==> config.mk <==
export PLATFORM = ihp-sg13g2
export DESIGN_NAME = prog_loader
export DESIGN_NICKNAME = d
export VERILOG_FILES = /design/src/rtl/prog_loader.sv
export SDC_FILE = /design/constraint.sdc
export NUM_CORES = 1
export LEC_CHECK = 0
export ABC_CLOCK_PERIOD_IN_PS = 1180
export BUFFER_PORTS_ARGS = -buffer_cell sg13g2_buf_2
export CORE_ASPECT_RATIO = 0.75
export CORE_UTILIZATION = 35
export DETAILED_ROUTE_END_ITERATION = 10
export PLACE_DENSITY = 0.62
export SETUP_SLACK_MARGIN = 0.2
export SYNTH_ARGS = -nofsm -noshare
export SYNTH_HDL_FRONTEND = slang
export SYNTH_SLANG_ARGS = --single-unit
==> constraint.sdc <==
create_clock -name clk -period 1.18 [get_ports clk]
set_input_delay 0.118 -clock clk [delete_from_list [all_inputs] [get_ports clk]]
set_output_delay 0.118 -clock clk [all_outputs]
set_load 0.05 [all_outputs]
==> src/rtl/prog_loader.sv <==
`default_nettype none
// ============================================================================
// Module      : prog_loader
// Description : Streams big-endian byte pairs into program memory and holds
//               the CPU in reset until a valid program has been loaded.
//               Define INSTR_CHECK_EN to flag illegal opcodes on err.
// Revision    : 1.0 - initial release
// ============================================================================
module prog_loader #(
    parameter int AW = 10
) (
    input  logic          clk,
    input  logic          reset,
    input  logic          start,
    input  logic [AW:0]   len,
    input  logic [7:0]    rx_data,
    input  logic          rx_valid,
    output logic          rx_ready,
    output logic          pm_we,
    output logic [AW-1:0] pm_addr,
    output logic [15:0]   pm_wdata,
    output logic          cpu_reset,
    output logic          busy,
    output logic          done,
    output logic          err
);

    localparam logic [2:0] S_IDLE  = 3'd0;
    localparam logic [2:0] S_HI    = 3'd1;
    localparam logic [2:0] S_LO    = 3'd2;
    localparam logic [2:0] S_WRITE = 3'd3;
    localparam logic [2:0] S_DONE  = 3'd4;

    logic [2:0]    state_q,  state_d;
    logic [AW:0]   len_q,    len_d;
    logic [AW-1:0] addr_q,   addr_d;
    logic [15:0]   wdata_q,  wdata_d;
    logic          loaded_q, loaded_d;
    logic          err_q,    err_d;
    logic [AW:0]   w_next_cnt;
    logic          w_bad_op;

    // Words written so far equals the next address; the carry bit marks a full wrap.
    assign w_next_cnt = {1'b0, addr_q} + {{AW{1'b0}}, 1'b1};

`ifdef INSTR_CHECK_EN
    assign w_bad_op = (wdata_q[15:10] == 6'b000111) || (wdata_q[15:12] == 4'b0001 && 1'b0)
                      || (wdata_q[15:14] == 2'b01);
`else
    assign w_bad_op = 1'b0;
`endif

    always_ff @(posedge clk) begin
        if (reset) begin
            state_q  <= S_IDLE;
            len_q    <= '0;
            addr_q   <= '0;
            wdata_q  <= '0;
            loaded_q <= 1'b0;
            err_q    <= 1'b0;
        end else begin
            state_q  <= state_d;
            len_q    <= len_d;
            addr_q   <= addr_d;
            wdata_q  <= wdata_d;
            loaded_q <= loaded_d;
            err_q    <= err_d;
        end
    end

    always_comb begin
        state_d  = state_q;
        len_d    = len_q;
        addr_d   = addr_q;
        wdata_d  = wdata_q;
        loaded_d = loaded_q;
        err_d    = err_q;
        case (state_q)
            S_IDLE: begin
                if (start) begin
                    len_d    = len;
                    addr_d   = '0;
                    err_d    = 1'b0;
                    // A new load overwrites memory, so the old program is no longer valid.
                    loaded_d = 1'b0;
                    state_d  = (len == '0) ? S_DONE : S_HI;
                end
            end
            S_HI: begin
                if (rx_valid) begin
                    wdata_d[15:8] = rx_data;
                    state_d       = S_LO;
                end
            end
            S_LO: begin
                if (rx_valid) begin
                    wdata_d[7:0] = rx_data;
                    state_d      = S_WRITE;
                end
            end
            S_WRITE: begin
                addr_d = addr_q + {{(AW-1){1'b0}}, 1'b1};
                if (w_bad_op) begin
                    err_d = 1'b1;
                end
                state_d = (w_next_cnt == len_q || w_next_cnt[AW]) ? S_DONE : S_HI;
            end
            S_DONE: begin
                if (!err_q) begin
                    loaded_d = 1'b1;
                end
                state_d = S_IDLE;
            end
            default: state_d = S_IDLE;
        endcase
    end

    always_comb begin
        rx_ready  = (state_q == S_HI) || (state_q == S_LO);
        pm_we     = (state_q == S_WRITE);
        busy      = (state_q != S_IDLE);
        done      = (state_q == S_DONE);
        cpu_reset = !loaded_q || (state_q != S_IDLE);
    end

    assign pm_addr  = addr_q;
    assign pm_wdata = wdata_q;
    assign err      = err_q;

endmodule
`default_nettype wire

==> impl_metrics.yaml, run 1 <==
yosys:
  synth.cells.most_frequent: "nand2_1, a21oi_1, dfrbpq_1, nor2_1, buf_1"
  synth.most_common_cell: "nand2_1"
  synth_top_area_share_pct: 49.8
  yosys-top-cells-area: "dfrbpq_1, nand2_1, a21oi_1, nor2_1, buf_1"
  ys_types: 30
  synth.ff_latch_count: 41
  yosys_warnings: 1
  synth_top_cell_by_area: "dfrbpq_1"
  synthCells: 268
  synth_area_sq_um: 4030
  synth-seq-area-share_pct: 49.8
  syn_area_per_cell_sq_um: 15.1
  synthFlopType: "dfrbpq_1"
setup_path:
  cp-end-kind: "flop"
  path_class: "flop to flop"
  r2r_end: "state_q[0]"
  rrSetupSlack_ns: -0.09
  crit_required_ns: 1.28
  critPathMaxFanout: 6
  worstPathCellList: "nand3_1, buf_8, buf_1, buf_1, o21ai_1, o21ai_1, a21o_1, and4_1, nand2b_1, a221oi_1"
  critical_path.startpoint: "pm_addr[3]"
  rr_startpoint: "pm_addr[3]"
  max_stage_delay_ns: 0.20
  start_kind: "flop"
  r2r_cells: 10
  cp_slowest_cell: "dfrbpq_2"
  worst_ep_arrival_time_ns: 1.37
sta:
  period_minus_slack_ns: 1.27
  finalHoldViolations: 0
  drv_fanout: 0
  finalSetupViolCount: 2
  max-slew-margin-rel_pct: 89.8
  whs_ns: 0.0606
  worst_slew_pin_slew_ns: 0.255
  rsz0062_at_grt: "true"
  skew_ns: 0.0115
  setup_ws_ns: -0.0866
  drv_slew: 0
  finalCritPeriodShare_pct: 107
  max_freq_mhz: 790
floorplanning:
  row_count: 24
  start_util_pct: 36.0
  dieArea_sq_um: 20300
  dieWidth_um: 159
  die_h_um: 128
  num_tap_cells: 0
  io_pins: 55
  core-area_sq_um: 11200
routing:
  route.detailed.vias_per_inst: 5.22
  drtPass1Iterations: 4
  wl_per_cell_um: 21.7
  drt_iter0_markers: 98
  final_antenna_net_count: 0
  num_vias: 2193
  wl_um: 9110
  drc: 0
cells_and_area:
  num-fill-cells: 675
  n_antenna_cell: 0
  fin_nets: 438
  multi_input_area_sq_um: 2160
  final-seq-area_sq_um: 2020
  drive_above_1_share_pct: 40.0
  postLayoutCoreUtil_pct: 52.7
  syn_to_final_growth_pct: 46.1
  fin_area_sq_um: 5890
  stdcell_count: 420
cts:
  ctsHoldBuffers: 0
  clock_path_buffers: 2
  cts_tree: "built"
  numCtsBuffers: 9
  cts-htree-levels: 3
  clk_latency_ns: 0.24
  path_clk_slew_ns: 0.06
  root_buffer: "buf_4"
  cts.sinks: 41
placement:
  place.port_buffers: 53
  place.gp.congestion: 0.490
  place_area_sq_um: 5000
  dp.cells: 381
  place_hpwl_um: 6730
min_path:
  hp-start: "len[6]"
  hold_class: "input pin to flop"
  hold_depth: 3
  holdPathEnd: "len_q[6]"
grt:
  grt_pass1_wl_um: 13500
  antenna_found_initial: 0
  grt_pass1_vias: 2234
  grt_max_degree: 9
  grt-ovfl-total: 0
  grt.total_usage_pct: 5.90
job:
  maxCapViolCount: 0
status:
  violations: "setup timing"
  status: "complete, but fails checks"
power_and_ir_drop:
  p_per_area_nw_per_um2: 519
  ir_drop_mv: 5.68
  p_leak_nw: 357
[power breakdown]
group	switching, W	internal [W]
Sequential	0.0000295	0.00194
Clock	0.000353	0.000298
Combinational	0.000244	0.000192
[layer usage]
metal	track usage (%)	routed length (um)	share of wire, %	up-vias
Metal1	-	-	-	1199
Metal2	13.4	4850	53	968
Metal3	10.6	4160	46	22
Metal4	0	74	0.81	4
Metal5	0	27	0.30	-
[critical path, delay by kind of cell, from the launching register on]
kind                   cells  cell delay [ns]
flip-flops                 1             0.20
buffers and inverters      3             0.26
AO/OA/AOI/OAI              4             0.40
AND/OR/NAND/NOR            3             0.28
[stage by stage]
| step | setup TNS (ns) | setup WS, ns | power [W] |
|---|---|---|---|
| 2_1_floorplan | -0.289 | -0.150 | 0.00219 |
| 3_3_place_gp | -0.162 | -0.0927 | 0.00229 |
| 3_5_place_dp | -0.170 | -0.0893 | 0.00229 |
| 4_1_cts | -0.153 | -0.0793 | 0.00298 |
| 5_1_grt | -0.321 | -0.162 | 0.00318 |
| 6_report | -0.173 | -0.0866 | 0.00306 |
[worst max-delay path by stage]
stage,endpoint,cells after the start
global placement,state_q[0],8
finish,state_q[0],10
CTS,state_q[2],8
floorplan,state_q[0],9
detailed placement,state_q[0],8
global route,state_q[0],10
[registers in the layout, indices dropped and copies added, names as in the netlist]
register,count
len_q,11
loaded_q,1
pm_addr,10
pm_wdata,16
state_q,3
[logic make-up after synthesis]
family	synth area share (%)
compound gates	14.5
xor+xnor	3.60
buf+inv	4.05
flops	49.8
other cells	0.360
simple gates	27.7
[repair_timing]
item	4_1_cts	5_1_grt
endpoints found under the setup margin	43	43
setup buffers	4	19
pin swaps	13	49
hold endpoints to repair	0	0
resized for setup	32	79
[cells in the final DEF, fill, tap and decap left out, types with 3 or more instances in the layout]
cell      netlist  layout
buf_2           1      62
tiehi           1      41
nand2_1        65      40
buf_1          15      36
dfrbpq_1       41      32
nand2_2         0      25
a21oi_2         0      22
a21oi_1        42      20
nor2_1         23      13
buf_4           0      11
buf_8           1      11
nor2_2          0      10
o21ai_1        10      10
inv_1           4       9
dfrbpq_2        0       9
nor3_1          8       6
xnor2_1         6       6
nand3_1         5       5
nand2b_1        5       5
a22oi_1         4       4
nor4_2          1       4
xor2_1          4       4
nor3_2          1       3
nor2b_1         5       3
a221oi_1        3       3
[layout make-up]
cell class                      count  share of cell area [%]
Clock buffer                        9                    2.22
Clock inverter                      7                   0.647
Inverter                            4                   0.616
Multi-Input combinational cell    204                    36.6
Sequential cell                    41                    34.4
Tie cell                           42                    5.17
Timing Repair Buffer              113                    20.4
No activity file was read; power rests on OpenSTA's default activity.
==> run 2: changes to the inputs <==
--- a/config.mk
+++ b/config.mk
@@ -8,9 +8,9 @@
 export ABC_CLOCK_PERIOD_IN_PS = 1180
 export BUFFER_PORTS_ARGS = -buffer_cell sg13g2_buf_2
 export CORE_ASPECT_RATIO = 0.75
-export CORE_UTILIZATION = 35
+export CORE_UTILIZATION = 30
 export DETAILED_ROUTE_END_ITERATION = 10
-export PLACE_DENSITY = 0.62
+export PLACE_DENSITY = 0.55
 export SETUP_SLACK_MARGIN = 0.2
 export SYNTH_ARGS = -nofsm -noshare
 export SYNTH_HDL_FRONTEND = slang
==> run 2 against run 1 <==
Against the previous run:
- the run still ends with setup timing unresolved
- utilization fell by 4.9 points
- power increased by 3.0%
- maximum frequency is 1.3% lower
- first-iteration DRC count up 46%
- critical path type unchanged
- critical endpoint is now state_q[2]
- highest routed layer is now Metal4
==> impl_metrics.yaml, run 2 (synthesized netlist as in run 1, its figures left out) <==
routing:
  wl_metal3_um: 4340
  wl_um: 9570
  top_layer: "Metal4"
  wl_metal4_um: 179
  drt_iter0_markers: 143
  drtPass1Iterations: 6
  num_vias: 2248
  wl_per_cell_um: 22.4
  drt-metal2-wl_um: 5050
  final_antenna_net_count: 0
  route.detailed.vias_per_inst: 5.25
  drc: 0
placement:
  dp_slack_ns: -0.0933
  place_hpwl_um: 6950
  place.port_buffers: 53
  place_area_sq_um: 5010
  dp.cells: 383
  place.gp.congestion: 0.489
cells_and_area:
  syn_to_final_growth_pct: 55.3
  layout_common_cells: "buf_2, nand2_2, tiehi"
  fin_area_sq_um: 6260
  fin_nets: 446
  stdcell_count: 428
  drive_above_1_share_pct: 46.7
  num-fill-cells: 782
  final_common_cell: "buf_2"
  largest_reg_flops: 16
  n_antenna_cell: 0
grt:
  grt_max_degree: 9
  antenna_found_initial: 0
  grt.total_usage_pct: 5.49
  grt-ovfl-total: 0
  grt_pass1_vias: 2266
  grt_pass1_wl_um: 14100
floorplanning:
  dieWidth_um: 169
  core-area_sq_um: 13100
  io_pins: 55
  dieArea_sq_um: 22900
  num_tap_cells: 0
  row_count: 26
  die_h_um: 135
  start_util_pct: 30.8
setup_path:
  path_class: "flop to flop"
  r2r_cells: 8
  start_kind: "flop"
  rr_startpoint: "pm_addr[0]"
  crit_required_ns: 1.28
  worst_ep_arrival_time_ns: 1.39
  rrSetupSlack_ns: -0.10
  cp-end-kind: "flop"
  r2r_end: "state_q[2]"
  critPathMaxFanout: 8
power_and_ir_drop:
  p_leak_nw: 469
  swShare_pct: 20.9
  pwr-share-clk_pct: 20.9
  ir_drop_mv: 5.52
  combPwrFrac_pct: 16.5
  p_per_area_nw_per_um2: 503
  p_sw_w: 0.000658
  p_seq_share_pct: 62.6
  p_int_w: 0.00249
cts:
  numCtsBuffers: 9
  cts.sinks: 41
  ctsHoldBuffers: 0
  cts_tree: "built"
  clk_latency_ns: 0.24
  clock_path_buffers: 2
  root_buffer: "buf_4"
  path_clk_slew_ns: 0.05
  cts-htree-levels: 3
sta:
  setup_ws_ns: -0.104
  finalCritPeriodShare_pct: 109
  drv_fanout: 0
  period_minus_slack_ns: 1.28
  finalSetupViolCount: 2
  drv_slew: 0
  skew_ns: 0.0114
  rsz0062_at_grt: "true"
  finalHoldViolations: 0
  worst_slew_pin_slew_ns: 0.240
  max_freq_mhz: 779
  max-slew-margin-rel_pct: 90.4
  finalSetupTns_ns: -0.191
  whs_ns: 0.0613
min_path:
  hold_class: "input pin to flop"
  hp-start: "reset"
  holdPathEnd: "pm_wdata[10]"
  hold_depth: 2
job:
  maxCapViolCount: 0
status:
  status: "complete, but fails checks"
  violations: "setup timing"
## run 2: changes by cell type in the layout (fill, tap and decap cells not counted), sizes merged
cell and delta:
buf +8
## run 2: routing by layer
| metal | global-route usage (%) | vias to the layer above |
|---|---|---|
| Metal1 | - | 1214 |
| Metal2 | 13.1 | 989 |
| Metal3 | 9.30 | 45 |
| Metal4 | 0 | 0 |
| Metal5 | 0 | - |
## run 2: worst max-delay path, stage by stage, from the launching register on
cell and delay [ns]:
dfrbpq_2 0.20, buf_1 0.17, nand2_1 0.10, xor2_1 0.13, xnor2_1 0.11, nor3_1 0.11, and4_1 0.19, a21oi_1 0.04
o21ai_1 0.09
## run 2: final cells by class
cell class / count / area [sq um] / area share (%)
Tie cell: 42 / 305 / 4.87
Sequential cell: 41 / 2020 / 32.3
Clock buffer: 9 / 131 / 2.09
Timing Repair Buffer: 121 / 1470 / 23.5
Multi-Input combinational cell: 204 / 2260 / 36.0
Inverter: 4 / 36.3 / 0.579
Clock inverter: 7 / 38.1 / 0.608
## run 2: worst max path at each step
| stage | slack, ns | from | to | cells past startpoint |
|---|---|---|---|---|
| floorplan | -0.15 | pm_addr[0] | state_q[0] | 9 |
| finish | -0.10 | pm_addr[0] | state_q[2] | 8 |
| global route | -0.20 | pm_addr[3] | state_q[2] | 8 |
| global placement | -0.05 | pm_addr[2] | state_q[0] | 8 |
| CTS | -0.07 | pm_addr[0] | state_q[0] | 8 |
| detailed placement | -0.09 | pm_addr[2] | state_q[0] | 8 |
## run 2: power groups by stage
stage	clock network, W	registers (W)	logic, W
2_1_floorplan	0	0.00201	0.000175
3_3_place_gp	0	0.00199	0.000306
3_5_place_dp	0	0.00199	0.000306
4_1_cts	0.000674	0.00197	0.000374
5_1_grt	0.000739	0.00197	0.000560
6_report	0.000657	0.00197	0.000521
## run 2: per-stage QoR
step	utilization, %	total power (W)
6_report	47.8	0.00315
4_1_cts	42.2	0.00302
2_1_floorplan	-	0.00219
3_3_place_gp	38.2	0.00230
5_1_grt	47.8	0.00327
3_5_place_dp	38.2	0.00230
## run 2: repair_timing
| action | in CTS | in global routing |
|---|---|---|
| setup endpoints to repair | 43 | 44 |
| pin swaps | 31 | 60 |
| resized for setup | 57 | 93 |
| setup buffers | 7 | 22 |
| cloned | 0 | 0 |
==> run 3: changes to the inputs <==
==> constraint.sdc (replaced) <==
create_clock -name clk -period 1.18 [get_ports clk]
set_input_delay 0.059 -clock clk [delete_from_list [all_inputs] [get_ports clk]]
set_output_delay 0.059 -clock clk [all_outputs]
set_load 0.05 [all_outputs]
==> run 3 against run 2 <==
Against the previous run:
- the flow still finishes with violations (setup timing)
- global-route usage grew 0.15 points
- critical path type unchanged
- sequential share of layout area grew 0.26 points
- routed wire length shrank 0.69%
- cell count grew 1.2%
- largest cell class unchanged
- count of clock-buffer cells in the layout is the same
- register-to-register slack gained 0.02 ns
- worst setup slack gained 0.021 ns
==> impl_metrics.yaml, run 3 (synthesized netlist as in run 1, its figures left out) <==
setup_path:
  rr_startpoint: "pm_addr[2]"
  rrSetupSlack_ns: -0.08
  start_kind: "flop"
  r2r_cells: 9
  r2r_end: "state_q[0]"
  worst_ep_arrival_time_ns: 1.37
  path_class: "flop to flop"
  cp-end-kind: "flop"
  critPathMaxFanout: 6
  crit_required_ns: 1.28
floorplanning:
  num_tap_cells: 0
  io_pins: 55
  row_count: 26
  dieWidth_um: 169
  core-area_sq_um: 13100
  start_util_pct: 30.8
  dieArea_sq_um: 22900
  die_h_um: 135
grt:
  grt-ovfl-total: 0
  grt_pass1_vias: 2293
  antenna_found_initial: 0
  grt_pass1_wl_um: 14300
  grt.total_usage_pct: 5.63
  grt_max_degree: 9
routing:
  wl_per_cell_um: 21.9
  final_antenna_net_count: 0
  num_vias: 2237
  drt_iter0_markers: 100
  wl_um: 9500
  route.detailed.vias_per_inst: 5.17
  drtPass1Iterations: 4
  drc: 0
cells_and_area:
  multi_input_area_sq_um: 2140
  syn_to_final_growth_pct: 54.0
  fin_nets: 451
  n_antenna_cell: 0
  final-seq-area_sq_um: 2020
  final_common_cell: "buf_2"
  largest_reg_flops: 16
  num-fill-cells: 828
  layout_common_cells: "buf_2, nand2_1, tiehi"
  drive_above_1_share_pct: 37.9
cts:
  cts-htree-levels: 3
  root_buffer: "buf_4"
  clock_path_buffers: 2
  cts.sinks: 41
  path_clk_slew_ns: 0.05
  numCtsBuffers: 9
  cts_tree: "built"
  clk_latency_ns: 0.23
placement:
  place.gp.congestion: 0.489
  dp_slack_ns: -0.0883
  place_hpwl_um: 6950
  place.port_buffers: 53
sta:
  finalHoldViolations: 0
  period_minus_slack_ns: 1.26
  finalSetupViolCount: 2
  skew_ns: 0.00976
  rsz0062_at_grt: "true"
  finalCritPeriodShare_pct: 107
  worst_slew_pin_slew_ns: 0.216
  whs_ns: 0.0534
  setup_ws_ns: -0.0825
  max-slew-margin-rel_pct: 91.4
  max_freq_mhz: 792
  drv_slew: 0
  drv_fanout: 0
min_path:
  hold_depth: 3
  holdPathEnd: "state_q[1]"
  hold_class: "input pin to flop"
  hp-start: "rx_valid"
job:
  maxCapViolCount: 0
power_and_ir_drop:
  p_leak_nw: 464
  ir_drop_mv: 3.59
  p_per_area_nw_per_um2: 501
status:
  status: "complete, but fails checks"
  violations: "setup timing"
run 3: changes by cell type in the layout (fill, tap and decap cells not counted), sizes merged:
cell         delta
buf            -15
dlygate4sd3    +20
run 3: per-layer routing:
| metal | wire, um | track usage (%) |
|---|---|---|
| Metal4 | 81 | 0 |
| Metal3 | 4320 | 9.85 |
| Metal2 | 5080 | 13.0 |
| Metal5 | 24 | 0 |
run 3: final cells by class:
class,count,area share (%)
multi-input cells,204,34.4
flip-flops and latches,41,32.6
repair buffers,126,24.8
tie cells,42,4.91
clock buffers,9,2.10
clock inverters,7,0.613
inverters,4,0.584
run 3: critical path, stage by stage (launching register included):
cell and delay, ns:
dfrbpq_2 0.20, nand3_1 0.12, buf_8 0.12, buf_8 0.07, or3_1 0.16, nor3_2 0.07, a21o_1 0.09, and4_1 0.17
nand2b_1 0.08, a221oi_1 0.06
run 3: how the worst max path moves through the flow:
stage                            end  startpoint  cells after the start  slack, ns
final                     state_q[0]  pm_addr[2]                      9      -0.08
after global routing      state_q[2]  pm_addr[3]                      8      -0.15
after CTS                 state_q[0]  pm_addr[1]                      8      -0.07
after detailed placement  state_q[0]  pm_addr[2]                      8      -0.09
after global placement    state_q[0]  pm_addr[2]                      8      -0.06
after floorplan           state_q[0]  pm_addr[0]                      9      -0.15
run 3: what timing repair did:
item,4_1_cts,5_1_grt
endpoints found under the hold margin,18,6
setup endpoints to repair,43,36
setup buffers,3,11
pin swaps,15,46
resized for setup,27,81
hold buffers,14,6
run 3: through the flow:
step	total power, W	instances	TNS [ns]	area (sq um)	utilization [%]
2_1_floorplan	0.00219	308	-0.289	4360	-
3_3_place_gp	0.00230	383	-0.0990	5010	38.2
3_5_place_dp	0.00230	383	-0.163	5010	38.2
4_1_cts	0.00301	416	-0.133	5550	42.3
5_1_grt	0.00325	433	-0.342	6210	47.4
6_report	0.00311	433	-0.157	6210	47.4
run 3: power by group:
part / switching (W) / internal, W / total, W
Clock: 0.000347 / 0.000298 / 0.000646
Sequential: 0.0000270 / 0.00194 / 0.00197
Combinational: 0.000253 / 0.000242 / 0.000495
Total: 0.000627 / 0.00248 / 0.00311
